[src/rtl/fmap_wr_packer.sv]
// fmap_wr_packer: packs four strobed byte-pair lanes into 64-bit words, buffers them, and streams them with per-layer addresses.
module fmap_wr_packer #(
  parameter int DATA_WIDTH = 8,
  parameter int ADDR_W     = 20,
  parameter int FIFO_DEPTH = 16
) (
  input  logic                    clk,
  input  logic                    rst,
  input  logic                    start,
  input  logic [2:0]              layer,
  input  logic [3:0]              en_in,
  input  logic [DATA_WIDTH-1:0]   din0_b01,
  input  logic [DATA_WIDTH-1:0]   din1_b01,
  input  logic [DATA_WIDTH-1:0]   din0_b23,
  input  logic [DATA_WIDTH-1:0]   din1_b23,
  input  logic [DATA_WIDTH-1:0]   din0_b45,
  input  logic [DATA_WIDTH-1:0]   din1_b45,
  input  logic [DATA_WIDTH-1:0]   din0_b67,
  input  logic [DATA_WIDTH-1:0]   din1_b67,
  output logic                    wr_valid,
  input  logic                    wr_ready,
  output logic [ADDR_W-1:0]       wr_addr,
  output logic [8*DATA_WIDTH-1:0] wr_data,
  output logic                    busy,
  output logic                    done,
  output logic                    err_ovf,
  output logic                    err_lane
);
  localparam int AW = $clog2(FIFO_DEPTH);
  localparam int CW = AW + 1;
  localparam int LW = 2 * DATA_WIDTH;
  typedef enum logic {IDLE, RUN} state_t;
  state_t state_q, state_d;
  logic [3:0][LW-1:0] lane_q, lane_d, lane_in;
  logic [3:0] flag_q, flag_d;
  logic [ADDR_W-1:0] base_q, total_q, in_cnt_q, out_cnt_q, base_sel, tot_sel;
  logic [AW-1:0] wp_q, rp_q;
  logic [CW-1:0] cnt_q;
  logic [8*DATA_WIDTH-1:0] mem [FIFO_DEPTH];
  logic err_ovf_q, err_lane_q, done_q, lerr;
  logic start_ok, push, pop, full, wr_en, accept, fin;
  assign lane_in = {{din1_b67, din0_b67}, {din1_b45, din0_b45}, {din1_b23, din0_b23}, {din1_b01, din0_b01}};
  assign base_sel = layer == 3'd1 ? ADDR_W'('h00000) : layer == 3'd2 ? ADDR_W'('h20000) :
                    layer == 3'd3 ? ADDR_W'('h28000) : ADDR_W'('h2A000);
  assign tot_sel  = layer == 3'd1 ? ADDR_W'(129600) : layer == 3'd2 ? ADDR_W'(32400) :
                    layer == 3'd3 ? ADDR_W'(8100) : ADDR_W'(2040);
  assign start_ok = start && state_q == IDLE && layer >= 3'd1 && layer <= 3'd4;
  assign push     = state_q == RUN && &flag_q;
  assign full     = cnt_q == CW'(FIFO_DEPTH);
  assign wr_en    = push && !full;
  assign pop      = wr_valid && wr_ready;
  // a strobe only counts while the word it would belong to is still within the layer
  assign accept   = state_q == RUN && (in_cnt_q + ADDR_W'(push)) < total_q;
  assign fin      = state_q == RUN && in_cnt_q == total_q && cnt_q == '0;
  always_comb begin
    flag_d = push ? 4'b0 : flag_q;
    lane_d = lane_q;
    lerr   = 1'b0;
    for (int i = 0; i < 4; i++)
      if (accept && en_in[i]) begin
        if (flag_d[i]) lerr = 1'b1;
        else begin
          flag_d[i] = 1'b1;
          lane_d[i] = lane_in[i];
        end
      end
  end
  always_ff @(posedge clk or posedge rst)
    if (rst) state_q <= IDLE;
    else state_q <= state_d;
  always_comb begin
    state_d = state_q;
    if (state_q == IDLE) state_d = start_ok ? RUN : IDLE;
    else state_d = fin ? IDLE : RUN;
  end
  always_comb begin
    busy     = state_q == RUN;
    done     = done_q;
    err_ovf  = err_ovf_q;
    err_lane = err_lane_q;
    wr_valid = cnt_q != '0;
    wr_data  = wr_valid ? mem[rp_q] : '0;
    wr_addr  = base_q + out_cnt_q;
  end
  always_ff @(posedge clk or posedge rst)
    if (rst) begin
      lane_q     <= '0;
      flag_q     <= '0;
      base_q     <= '0;
      total_q    <= '0;
      in_cnt_q   <= '0;
      out_cnt_q  <= '0;
      wp_q       <= '0;
      rp_q       <= '0;
      cnt_q      <= '0;
      err_ovf_q  <= 1'b0;
      err_lane_q <= 1'b0;
      done_q     <= 1'b0;
    end else begin
      done_q <= fin;
      if (start_ok) begin
        base_q     <= base_sel;
        total_q    <= tot_sel;
        in_cnt_q   <= '0;
        out_cnt_q  <= '0;
        flag_q     <= '0;
        err_ovf_q  <= 1'b0;
        err_lane_q <= 1'b0;
      end else begin
        flag_q     <= flag_d;
        lane_q     <= lane_d;
        in_cnt_q   <= in_cnt_q + ADDR_W'(push);
        out_cnt_q  <= out_cnt_q + ADDR_W'(pop);
        err_ovf_q  <= err_ovf_q | (push && full);
        err_lane_q <= err_lane_q | lerr;
      end
      wp_q  <= wp_q + AW'(wr_en);
      rp_q  <= rp_q + AW'(pop);
      cnt_q <= cnt_q + CW'(wr_en) - CW'(pop);
    end
  always_ff @(posedge clk)
    if (wr_en) mem[wp_q] <= lane_q;
endmodule

[config.mk]
export PLATFORM = asap7
export DESIGN_NAME = fmap_wr_packer
export DESIGN_NICKNAME = d
export VERILOG_FILES = /design/src/rtl/fmap_wr_packer.sv
export SDC_FILE = /design/constraint.sdc
export NUM_CORES = 1
export LEC_CHECK = 0
export BUFFER_PORTS_ARGS = -buffer_cell BUFx3_ASAP7_75t_R
export CORE_UTILIZATION = 50
export CORNER = BC
export DETAILED_ROUTE_END_ITERATION = 8
export GPL_ROUTABILITY_DRIVEN = 0
export PLACE_DENSITY = 0.76
export SETUP_SLACK_MARGIN = 20.0
export SLEW_MARGIN = 20
export SYNTH_ARGS = -nofsm -noshare
export SYNTH_HDL_FRONTEND = slang
export SYNTH_SLANG_ARGS = --single-unit
[constraint.sdc]
# times in ps, capacitances in fF
create_clock -name clk -period 450 [get_ports clk]
set_input_delay 22.5 -clock clk [delete_from_list [all_inputs] [get_ports clk]]
set_output_delay 22.5 -clock clk [all_outputs]
set_load 1 [all_outputs]
# Word-level counts from Yosys, hierarchy flattened

Memories as Yosys holds them, arrays and structs flattened.
Cells that the tools add are included.

Add/sub/neg operators: 7
Order comparisons: 3
Equality and inequality tests: 5
Muxes and demuxes: 30
Bitwise gates (word level): 8
Reductions and logical operators: 22

Operators with widths:

| operator                                                               | number |
|---|---|
| 64-bit two-way mux                                                     | 1 |
| 20-bit by 1-bit adder with 20-bit output                               | 2 |
| 20-bit two-way mux                                                     | 2 |
| 20-bit adder                                                           | 1 |
| 20-bit equality test                                                   | 1 |
| 20-bit < comparator                                                    | 1 |
| 1-bit two-way mux                                                      | 19 |
| 18-bit two-way mux                                                     | 1 |
| 17-bit two-way mux                                                     | 1 |
| 16-bit two-way mux                                                     | 1 |
| 15-bit two-way mux                                                     | 1 |
| 1-bit logical AND                                                      | 14 |
| 14-bit two-way mux                                                     | 1 |
| 13-bit two-way mux                                                     | 1 |
| 3-bit AND reduction                                                    | 4 |
| 4-bit by 1-bit adder with 4-bit output                                 | 2 |
| 4-bit two-way mux                                                      | 2 |
| 3-bit by 2-bit equality test with 1-bit output (second input constant) | 2 |
| 1-bit NOT                                                              | 6 |
| 5-bit by 1-bit adder with 5-bit output                                 | 1 |
| 5-bit equality test (second input constant)                            | 1 |
| 5-bit logical NOT                                                      | 1 |
| 5-bit nonzero test                                                     | 1 |
| 5-bit by 1-bit subtractor with 5-bit output                            | 1 |
| 6 further kinds                                                        | 7 |

Register bits after elaboration: 165
Bits in writable memories: 1024
Input bits: 75
Output and inout port bits: 89
Word-level logic and storage cells: 92
Memories kept: 1

Memories:

| memory | depth | width | read ports | clocked after Yosys merged registers in | wr ports | line | RTL |
|---|---|---|---|---|---|---|---|
| mem    | 16    | 64    | 1          | 0                                       | 1        | 39   | `logic [8*DATA_WIDTH-1:0] mem [FIFO_DEPTH];` |

# Logic depth before layout (Yosys ltp)

Gate-level depths: netlist (run 1).

Word-level depth: 15
Gate-level depth with buffers: 14
Depth with buffers taken out: 10

# Worst setup path after synthesis (run 1)

No wires, ideal clock.

Kind: register -> register
From: reg cnt_q[1]
To: reg out_cnt_q[19]
Setup time: 14.6 ps
Arrival time: 354.0 ps
Slack: 81.3 ps
Cell stages (with the launch flop): 10
Period minus slack after synthesis: 368.7 ps
Cell sequence: DFFASRHQNx1 > AND5x1 > OR5x1 > OR5x1 > OR4x1 > OR3x1 > OR4x1 > OR4x1 > XOR2x2 > AND2x2

Word-level cells in the longest chain between the ends: 4

RTL lines:

| element                                  | line | RTL |
|---|---|---|
| start: declaration                       | 38   | `logic [CW-1:0] cnt_q;` |
| start signal: assignment                 | 119  | `cnt_q <= cnt_q + CW'(wr_en) - CW'(pop);` |
| 5-bit nonzero test                       | 81   | `wr_valid = cnt_q != '0;` |
| 1-bit logical AND                        | 51   | `assign pop = wr_valid && wr_ready;` |
| 20-bit by 1-bit adder with 20-bit output | 113  | `out_cnt_q <= out_cnt_q + ADDR_W'(pop);` |
| 20-bit two-way mux                       | 101  | `if (start_ok) begin` |
| end signal: assignment                   | 113  |  |
| end: declaration                         | 36   | `logic [ADDR_W-1:0] base_q, total_q, in_cnt_q, out_cnt_q, base_sel, tot_sel;` |

No other way between the ends.
A chain may end at the register's enable or synchronous reset.

# Worst setup path after layout (run 1)

From: reg rp_q[0]
To: out wr_data[37]

Word-level cells in the longest chain between the ends: 2

RTL lines:

| element                  | line | RTL |
|---|---|---|
| start: declaration       | 37   | `logic [AW-1:0] wp_q, rp_q;` |
| start signal: assignment | 118  | `rp_q <= rp_q + AW'(pop);` |
| memory read 16 x 64 bit  | --   |  |
| 64-bit two-way mux       | 82   | `wr_data = wr_valid ? mem[rp_q] : '0;` |
| end: declaration         | 23   | `output logic [8*DATA_WIDTH-1:0] wr_data,` |

No other way between the ends.

==> results.yml, run 1 <==
synthesis:
  synth_top_area_share: 0.369
  ys_ff_latch: 1159
  synth_compound_area_frac: 0.312
  synth_ff_type: "DFFHQNx1"
  async_flop_share: 0.116
  yosysTopAreaCell: "DFFHQNx1"
  netlist-cell-type-count: 42
  synth_comb_area_leader: "compound AO/OA/AOI/OAI gates"
  synth_simple_gate_area_share: 0.163
  ys_seq_area_frac: 0.432
  avgSynthCellArea_sq_um: 0.129
  synth_cells: 6273
  synth_area_sq_um: 810
  synth-xor-area-share: 0.00854
  synth_adder_area_share: 0.000918
  synth_warnings: 1
  netlist_top_cells_area: "DFFHQNx1, OA21x2, NAND2x1, OA211x2, AO21x1"
global_route:
  grt_max_degree: 157
  grt_pass1_vias: 51500
  grt_pass1_wl_microns: 28900
  gr-total-overflow: 0
  grt_usage: 0.125
floorplanning:
  initial_utilization: 0.504
  ioPinCount: 164
  die_h_microns: 42.2
  die_x_microns: 42.2
  die-area_sq_mm: 0.00178
  fp.coreArea_sq_mm: 0.00161
  rows: 148
run_status:
  violations: "slew limit, setup timing"
  outcome: "complete, but fails checks"
layout:
  utilization: 0.542
  layout_common_cells: "OA21x2, NAND2x1, DFFHQNx1"
  num-nets-final: 6684
  layout_commonest_cell: "OA21x2"
  diodes: 0
  fill_cells: 7644
  syn_to_final_growth_pct: 7.54
  drive_above_1_share: 0.418
timing:
  rsz0062_at_grt: "true"
  fin_crit_sh: 1.14
  drv_slew: 87
  final-hold-violation-count: 0
  finalClockSkew_ps: 12.6
  worst_slack_ps: -62.3
  setup_viol: 9
  max-slew-margin-rel: -0.264
  hold-worst-slack_ps: 10.6
  fmax_mhz: 1950
  worstMarginPinSlew_ps: 404
  min_period_ps: 512
drt:
  drc: 0
  vias: 58600
  drt_wl_total_microns: 19300
  drt-initial-drc-count: 1401
  first_pass_iters: 4
  via_per_inst: 8.35
  drtAntennaViolNets: 0
  wl_per_cell_microns: 2.74
cts:
  root_buffer: "BUFx8"
  clk_pin_slew_worst_paths_ps: 15
  h-tree-depth: 2
  clock_path_buffers: 3
  clock_sinks: 1159
  clk_latency_ps: 88
  cts_tree: "done"
  cts_made_buffers: 57
worst_setup_path:
  end_kind: "output pin"
  path_cells: "BUFx6f -> BUFx24 -> BUFx24 -> OA211x2 -> OR3x1 -> OA211x2 -> OA21x2 -> BUFx3"
  crit_arrival_ps: 490
  critPathMaxFanout: 123
  cpPeakStageDelay_ps: 66
  critPathLaunchType: "flip-flop"
  critical_path_class: "flip-flop to output pin"
  slowest_stage: "OA211x2"
  required_ps: 428
placed_design:
  pre_cts_ws_ps: 43.3
  dpl.hpwl_microns: 11200
  numPortBuffers: 163
pwr:
  leakage_nw: 636
  fin_total_pwr_mw: 11.2
  ir_drop_mv: 6.62
  p_per_area_mw_per_mm2: 12800
flow_run:
  max-cap-violations: 0
min_path:
  hold_class: "input pin to flip-flop"
==> worst paths after layout <==
kind	cells after the start	slack, ps	start	endpoint
min	7	11	din1_b01[0]	lane_q[8]
min reg2reg	1	41	err_ovf	err_ovf
max reg2reg	10	24	in_cnt_q[2]	lane_q[16]
min in group asynchronous	8	18	rst	lane_q[63]
max	8	-62	rp_q[0]	wr_data[37]
max in group asynchronous	9	318	rst	lane_q[19]
==> Yosys cell counts, drive strengths merged, types with 4 or more instances <==
cell,count
OR2,9
OAI21,135
AND2,159
OR4,14
DFFHQN,1024
AND4,6
OR3,156
XNOR2,30
OA21,1172
AND3,50
XOR2,13
NOR2,17
NOR3,4
INV,517
BUF,600
AO21,597
AND5,4
OR5,6
AOI21,5
AO32,9
NAND2,1071
OA211,517
DFFASRHQN,135
==> critical path: cells and delay by family, from the launching register on <==
family          cells  cell delay (ps)
flops               1               55
compound gates      3              115
buf+inv             4               80
simple gates        1               21
==> area by class of cell <==
| type | count | area, sq um | area share |
|---|---|---|---|
| Clock inverter | 12 | 1.56 | 0.00179 |
| Inverter | 517 | 22.7 | 0.0261 |
| Multi-Input combinational cell | 3996 | 393 | 0.452 |
| Timing Repair Buffer | 740 | 63.6 | 0.0730 |
| Tie cell | 135 | 5.90 | 0.00678 |
| Clock buffer | 87 | 22.8 | 0.0262 |
| Tap cell | 371 | 10.8 | 0.0124 |
| Sequential cell | 1159 | 350 | 0.402 |
==> report_power, final <==
part	internal, mW	switching [mW]
logic	2.33	2.18
clock network	1.44	1.39
registers	3.76	0.0657
total	7.53	3.64
==> through the flow <==
stage / std cells / setup TNS (ps) / instance area [sq um]
CTS: 7004 / 0 / 868
global route: 7017 / 0 / 871
global placement: 6479 / 0 / 813
floorplan: 6407 / 0 / 815
finish: 7017 / -468 / 871
detailed placement: 6479 / 0 / 813
==> state kept, by name (all words and copies together) (netlist names), 4 cells and up <==
name and count:
flag_q 4, total_q 10, out_cnt_q 20, in_cnt_q 20, mem 1024, lane_q 64
rp_q 4, wp_q 4, cnt_q 5
==> repair_timing <==
item | 4_1_cts | 5_1_grt
pin swaps | 0 | 4
endpoints found under the hold margin | 227 | 0
setup endpoints to repair | 29 | 45
gates cloned | 0 | 1
hold buffers | 424 | 0
setup buffers | 2 | 10
resized for setup | 1 | 5
==> logic make-up (layout without fill, tap and decap cells) <==
logic type      count (synthesis)  in the layout
compound gates               2453           2453
flops                        1159           1159
fa+ha+maj                       4              4
buf+inv                      1117           1356
xor+xnor                       43             43
simple gates                 1496           1496
other cells                     1            135
==> metal layers <==
metal,share of wire,wire length (microns),GRT usage
M2,0.38,7250,0.311
M3,0.49,9340,0.256
M6,0.00047,9,0
M7,0,0,0
M5,0.016,311,0.0159
M4,0.12,2340,0.0242
(Power assumes the default switching activity.)
==> inputs of run 2 (changes only) <==
--- a/config.mk
+++ b/config.mk
@@ -5,12 +5,13 @@
 export SDC_FILE = /design/constraint.sdc
 export NUM_CORES = 1
 export LEC_CHECK = 0
+export ABC_AREA = 1
 export BUFFER_PORTS_ARGS = -buffer_cell BUFx3_ASAP7_75t_R
-export CORE_UTILIZATION = 50
+export CORE_UTILIZATION = 63
 export CORNER = BC
 export DETAILED_ROUTE_END_ITERATION = 8
 export GPL_ROUTABILITY_DRIVEN = 0
-export PLACE_DENSITY = 0.76
+export PLACE_DENSITY = 0.91
 export SETUP_SLACK_MARGIN = 20.0
 export SLEW_MARGIN = 20
 export SYNTH_ARGS = -nofsm -noshare
==> results.yml, run 2 <==
layout:
  layout_commonest_cell: "AO21x1"
  largest_reg_flops: 1024
  syn_to_final_growth_pct: 7.06
  layout_common_cells: "AO21x1, DFFHQNx1, OA21x2"
  reg_top3: "mem x1024, lane_q x64"
  num-nets-final: 6481
  utilization: 0.677
  drive_above_1_share: 0.280
  regMostFlops: "mem"
  diodes: 0
cts:
  cts_tree: "done"
  clock_sinks: 1159
  h-tree-depth: 2
  clk_latency_ps: 86
  cts_made_buffers: 55
  clk_pin_slew_worst_paths_ps: 15
  root_buffer: "BUFx8"
  clock_path_buffers: 3
synthesis:
  avgSynthCellArea_sq_um: 0.130
  ys_ff_latch: 1159
  synth_top_area_share: 0.377
  ys_seq_area_frac: 0.441
  synth_common_cells: "AO21x1, DFFHQNx1, OA21x2, NAND2x1, BUFx2"
  synth-xor-area-share: 0.00647
  synth_cells: 6121
  yosysTopAreaCell: "DFFHQNx1"
  synth_simple_gate_area_share: 0.183
  synth_comb_area_leader: "compound AO/OA/AOI/OAI gates"
  async_flop_share: 0.116
  synthMostInstantiatedCell: "AO21x1"
  synth_compound_area_frac: 0.295
  synth_warnings: 1
  netlist_top_cells_area: "DFFHQNx1, AO21x1, OA21x2, NAND2x1, DFFASRHQNx1"
  netlist-cell-type-count: 40
  synth_adder_area_share: 0.000772
  synth_ff_type: "DFFHQNx1"
  synth_area_sq_um: 793
floorplanning:
  die_h_microns: 37.5
  initial_utilization: 0.633
  ioPinCount: 164
  rows: 131
  fp.coreArea_sq_mm: 0.00125
  die_x_microns: 37.5
  die-area_sq_mm: 0.00140
worst_setup_path:
  crit_arrival_ps: 409
  slowest_stage: "AO21x1"
  rrSetupSlack_ps: 34
  required_ps: 428
  r2r-start: "in_cnt_q[0]"
  path_cells: "BUFx6f -> BUFx3 -> BUFx3 -> BUFx6f -> AO21x1 -> AO21x1 -> AO21x1 -> AO21x1 -> AOI21x1 -> BUFx3"
  critPathMaxFanout: 95
  critical_path_class: "flip-flop to output pin"
  path_common_cell: "AO21x1"
  critPathLaunchType: "flip-flop"
  cpPeakStageDelay_ps: 45
  timing.rr.end: "lane_q[20]"
  end_kind: "output pin"
  rr_worst_depth: 17
timing:
  rsz0062_at_grt: "false"
  final-hold-violation-count: 0
  fin_crit_sh: 0.958
  finalClockSkew_ps: 11.4
  max-slew-margin-rel: 0.166
  fmax_mhz: 2320
  final.setup.tns_ps: 0
  setup_viol: 0
  min_period_ps: 431
  drv_slew: 0
  hold-worst-slack_ps: 5.02
  worstMarginPinSlew_ps: 267
drt:
  drt-initial-drc-count: 1343
  wl_per_cell_microns: 2.50
  drt_wl_total_microns: 16900
  drtAntennaViolNets: 0
  vias: 55000
  via_per_inst: 8.12
  m3_length_microns: 8560
  drc: 0
  m2_length_microns: 5780
  m4_length_microns: 2380
  first_pass_iters: 4
min_path:
  hold_start: "din1_b45[0]"
  holdPathEnd: "lane_q[40]"
  hold_depth: 7
  hold_class: "input pin to flip-flop"
placed_design:
  numPortBuffers: 163
  dpl.hpwl_microns: 9820
global_route:
  gr-total-overflow: 0
  m2_usage: 0.343
  grt_pass1_wl_microns: 26200
  busiest_layer: "M2"
  grt_usage: 0.141
  use_m4: 0.0257
  grt_max_degree: 182
  grt_pass1_vias: 50200
  m3_usage: 0.303
pwr:
  p_int_mw: 7.94
  p_per_area_mw_per_mm2: 13900
  ir_drop_mv: 10.1
  leakage_nw: 552
  p_comb_frac: 0.438
  seqPwrFrac: 0.327
  sw_frac_of_total: 0.327
  p_switching_mw: 3.86
  power.share.clock: 0.235
run_status:
  outcome: "complete, no violations"
flow_run:
  max-cap-violations: 0
==> run 2: area by class of cell <==
| type | instances | area, sq um |
|---|---|---|
| Inverter | 352 | 15.6 |
| Clock inverter | 21 | 2.30 |
| Sequential cell | 1159 | 350 |
| Tap cell | 328 | 9.56 |
| Clock buffer | 82 | 21.8 |
| Tie cell | 135 | 5.90 |
| Timing Repair Buffer | 675 | 58.7 |
| Fill cell | 5675 | 404 |
| Multi-Input combinational cell | 4025 | 385 |
==> run 2: worst max-delay path, delay by kind of cell, from the launching register on <==
family / cells / cell delay, ps
compound gates: 5 / 107
flops: 1 / 43
buf+inv: 5 / 92
==> run 2: metal layers <==
metal  up-vias  share of wire
M7           -              0
M6           0              0
M5           0          0.013
M4         269           0.14
M3        3994           0.51
M2       30100           0.34
M1       20600              -
==> run 2: logic make-up after synthesis <==
group | Yosys count
AOI/OAI and AO/OA | 2383
xor gates and xnor gates | 32
adders and majority gates | 3
buffers and inverters | 936
DFF | 1159
other | 1
and+or+nand+nor | 1607
==> run 2: worst max path at each step <==
stage                startpoint           to  slack [ps]  depth (start not counted)
floorplan           in_cnt_q[0]    lane_q[0]          89                         14
global placement    in_cnt_q[0]   lane_q[33]          50                         16
detailed placement  in_cnt_q[0]   lane_q[32]          43                         15
CTS                     rp_q[0]   wr_data[0]          25                          8
global route        in_cnt_q[0]   lane_q[16]          29                         17
finish                  rp_q[0]  wr_data[27]          19                         10
==> run 2: through the flow <==
stage	std cells	worst slack (ps)	power [mW]	cell area (sq um)
2_1_floorplan	6255	89.1	8.03	799
3_3_place_gp	6283	50.1	8.95	795
3_5_place_dp	6283	43.2	8.98	795
4_1_cts	6763	25.0	11.7	847
5_1_grt	6777	28.9	12.0	849
6_report	6777	18.7	11.8	849
==> run 2: what timing repair did <==
item | in CTS | in global routing
gates resized for setup | 0 | 1
hold buffers | 377 | 0
endpoints found under the hold margin | 131 | 0
setup buffers | 0 | 12
endpoints found under the setup margin | 0 | 40
==> run 2: power groups by stage <==
stage | Sequential (mW) | Combinational [mW] | Clock (mW)
final | 3.85 | 5.17 | 2.78
after CTS | 3.87 | 5.05 | 2.76
after global routing | 3.85 | 5.32 | 2.87
after floorplan | 3.99 | 4.04 | 0
after detailed placement | 4.00 | 4.98 | 0
after global placement | 4.00 | 4.95 | 0
==> inputs of run 3 (changes only) <==
--- a/config.mk
+++ b/config.mk
@@ -7,11 +7,11 @@
 export LEC_CHECK = 0
 export ABC_AREA = 1
 export BUFFER_PORTS_ARGS = -buffer_cell BUFx3_ASAP7_75t_R
-export CORE_UTILIZATION = 63
+export CORE_UTILIZATION = 56
 export CORNER = BC
 export DETAILED_ROUTE_END_ITERATION = 8
 export GPL_ROUTABILITY_DRIVEN = 0
-export PLACE_DENSITY = 0.91
+export PLACE_DENSITY = 0.83
 export SETUP_SLACK_MARGIN = 20.0
 export SLEW_MARGIN = 20
 export SYNTH_ARGS = -nofsm -noshare
==> results.yml, run 3 (synthesis gave the netlist of run 2 again) <==
timing:
  fmax_mhz: 2190
  final.setup.tns_ps: -12.1
  worstMarginPinSlew_ps: 355
  fin_crit_sh: 1.01
  setup_viol: 6
  finalClockSkew_ps: 12.0
  drv_slew: 27
  final-hold-violation-count: 0
  max-slew-margin-rel: -0.109
  worst_slack_ps: -6.00
  min_period_ps: 456
layout:
  reg_top3: "mem x1024, lane_q x64"
  layout_common_cells: "AO21x1, DFFHQNx1, OA21x2"
  diodes: 0
  layout_commonest_cell: "AO21x1"
  syn_to_final_growth_pct: 7.61
  drive_above_1_share: 0.282
  utilization: 0.605
  design_area_sq_um: 853
  num-nets-final: 6496
  regMostFlops: "mem"
  fill_cells: 6904
  largest_reg_flops: 1024
floorplanning:
  initial_utilization: 0.562
  ioPinCount: 164
  die_h_microns: 39.6
  fp.coreArea_sq_mm: 0.00141
  die_x_microns: 39.6
  rows: 139
  die-area_sq_mm: 0.00157
drt:
  vias: 54900
  first_pass_iters: 4
  m2_length_microns: 6230
  wl_per_cell_microns: 2.56
  drt-initial-drc-count: 1211
  m3_length_microns: 8620
  via_per_inst: 8.06
  drc: 0
  drtAntennaViolNets: 0
  drt_wl_total_microns: 17400
  m4_length_microns: 2320
cts:
  h-tree-depth: 2
  clock_sinks: 1159
  clock_path_buffers: 3
  cts_tree: "done"
  clk_pin_slew_worst_paths_ps: 20
  clk_latency_ps: 89
  cts_made_buffers: 57
  root_buffer: "BUFx8"
worst_setup_path:
  critPathLaunchType: "flip-flop"
  required_ps: 428
  end_kind: "output pin"
  critPathMaxFanout: 87
  crit_arrival_ps: 434
  critical_path_class: "flip-flop to output pin"
placed_design:
  dpl-instance-area_sq_um: 796
  dpl.hpwl_microns: 10100
  numPortBuffers: 163
global_route:
  grt_max_degree: 283
  grt_pass1_vias: 49100
  gr-total-overflow: 0
  grt_pass1_wl_microns: 26500
  grt_usage: 0.128
pwr:
  p_per_area_mw_per_mm2: 14100
  ir_drop_mv: 9.37
  leakage_nw: 556
run_status:
  outcome: "complete, but fails checks"
  violations: "slew limit, setup timing"
flow_run:
  max-cap-violations: 0
min_path:
  hold_class: "input pin to flip-flop"
run 3: cell count changes in the layout (fill, tap and decap cells not counted), sizes merged:
cell,before,now
BUF,757,780
CKINVDC,2,3
INV,371,364
run 3: area by class of cell:
cell class	instances	area, sq um	share of cell area
clock buffer	92	23.6	0.0276
tie	135	5.90	0.00692
multi-input combinational	4025	385	0.452
timing repair buffer	688	60.9	0.0714
tap	348	10.1	0.0119
clock inverter	15	2.00	0.00234
sequential	1159	350	0.410
inverter	352	15.5	0.0182
run 3: routing by layer:
metal | track usage | vias up | part of all wire
M7 | 0 | - | 0
M6 | 0 | 0 | 0
M5 | 0.0129 | 2 | 0.014
M4 | 0.0210 | 228 | 0.13
M3 | 0.268 | 3799 | 0.50
M2 | 0.321 | 30200 | 0.36
M1 | - | 20700 | -
run 3: path summary, 6_finish.rpt:
path / start / to / slack [ps] / depth (start not counted)
worst max-delay path: rp_q[0] / wr_data[51] / -6 / 9
worst min-delay path: din1_b23[2] / lane_q[26] / 6 / 7
worst max register to register: in_cnt_q[6] / lane_q[24] / 42 / 17
worst min register to register: mem[6][23] / mem[6][23] / 34 / 1
max in group asynchronous: rst / rp_q[3] / 358 / 7
min in group asynchronous: rst / lane_q[54] / 14 / 7
run 3: power by group:
part           internal (mW)  switching [mW]  total, mW  leakage (nW)
clock network           1.49            1.38       2.87          24.2
registers               3.83          0.0334       3.86           151
logic                   2.79            2.50       5.29           381
total                   8.11            3.91       12.0           556
run 3: metrics by stage:
stage	hold slack (ps)	setup slack, ps	std cells	power, mW
finish	5.58	-6.00	6814	12.0
global route	0.808	-11.8	6814	12.3
CTS	0.0150	30.6	6797	11.8
detailed placement	34.2	45.5	6312	8.98
global placement	33.9	50.7	6312	8.95
floorplan	24.4	89.1	6255	8.03
run 3: what timing repair did:
item,4_1_cts,5_1_grt
hold buffers,378,0
setup buffers,0,7
endpoints found under the setup margin,0,39
resized for setup,0,8
hold endpoints to repair,171,0
run 3: worst max-delay path, cell delays in order, from the launching register on:
cell and delay (ps):
DFFASRHQNx1 55, BUFx24 27, BUFx24 19, BUFx16f 51, AO21x1 20, AO21x1 16, OA21x2 13, AO221x1 23
AOI21x1 16, BUFx3 19
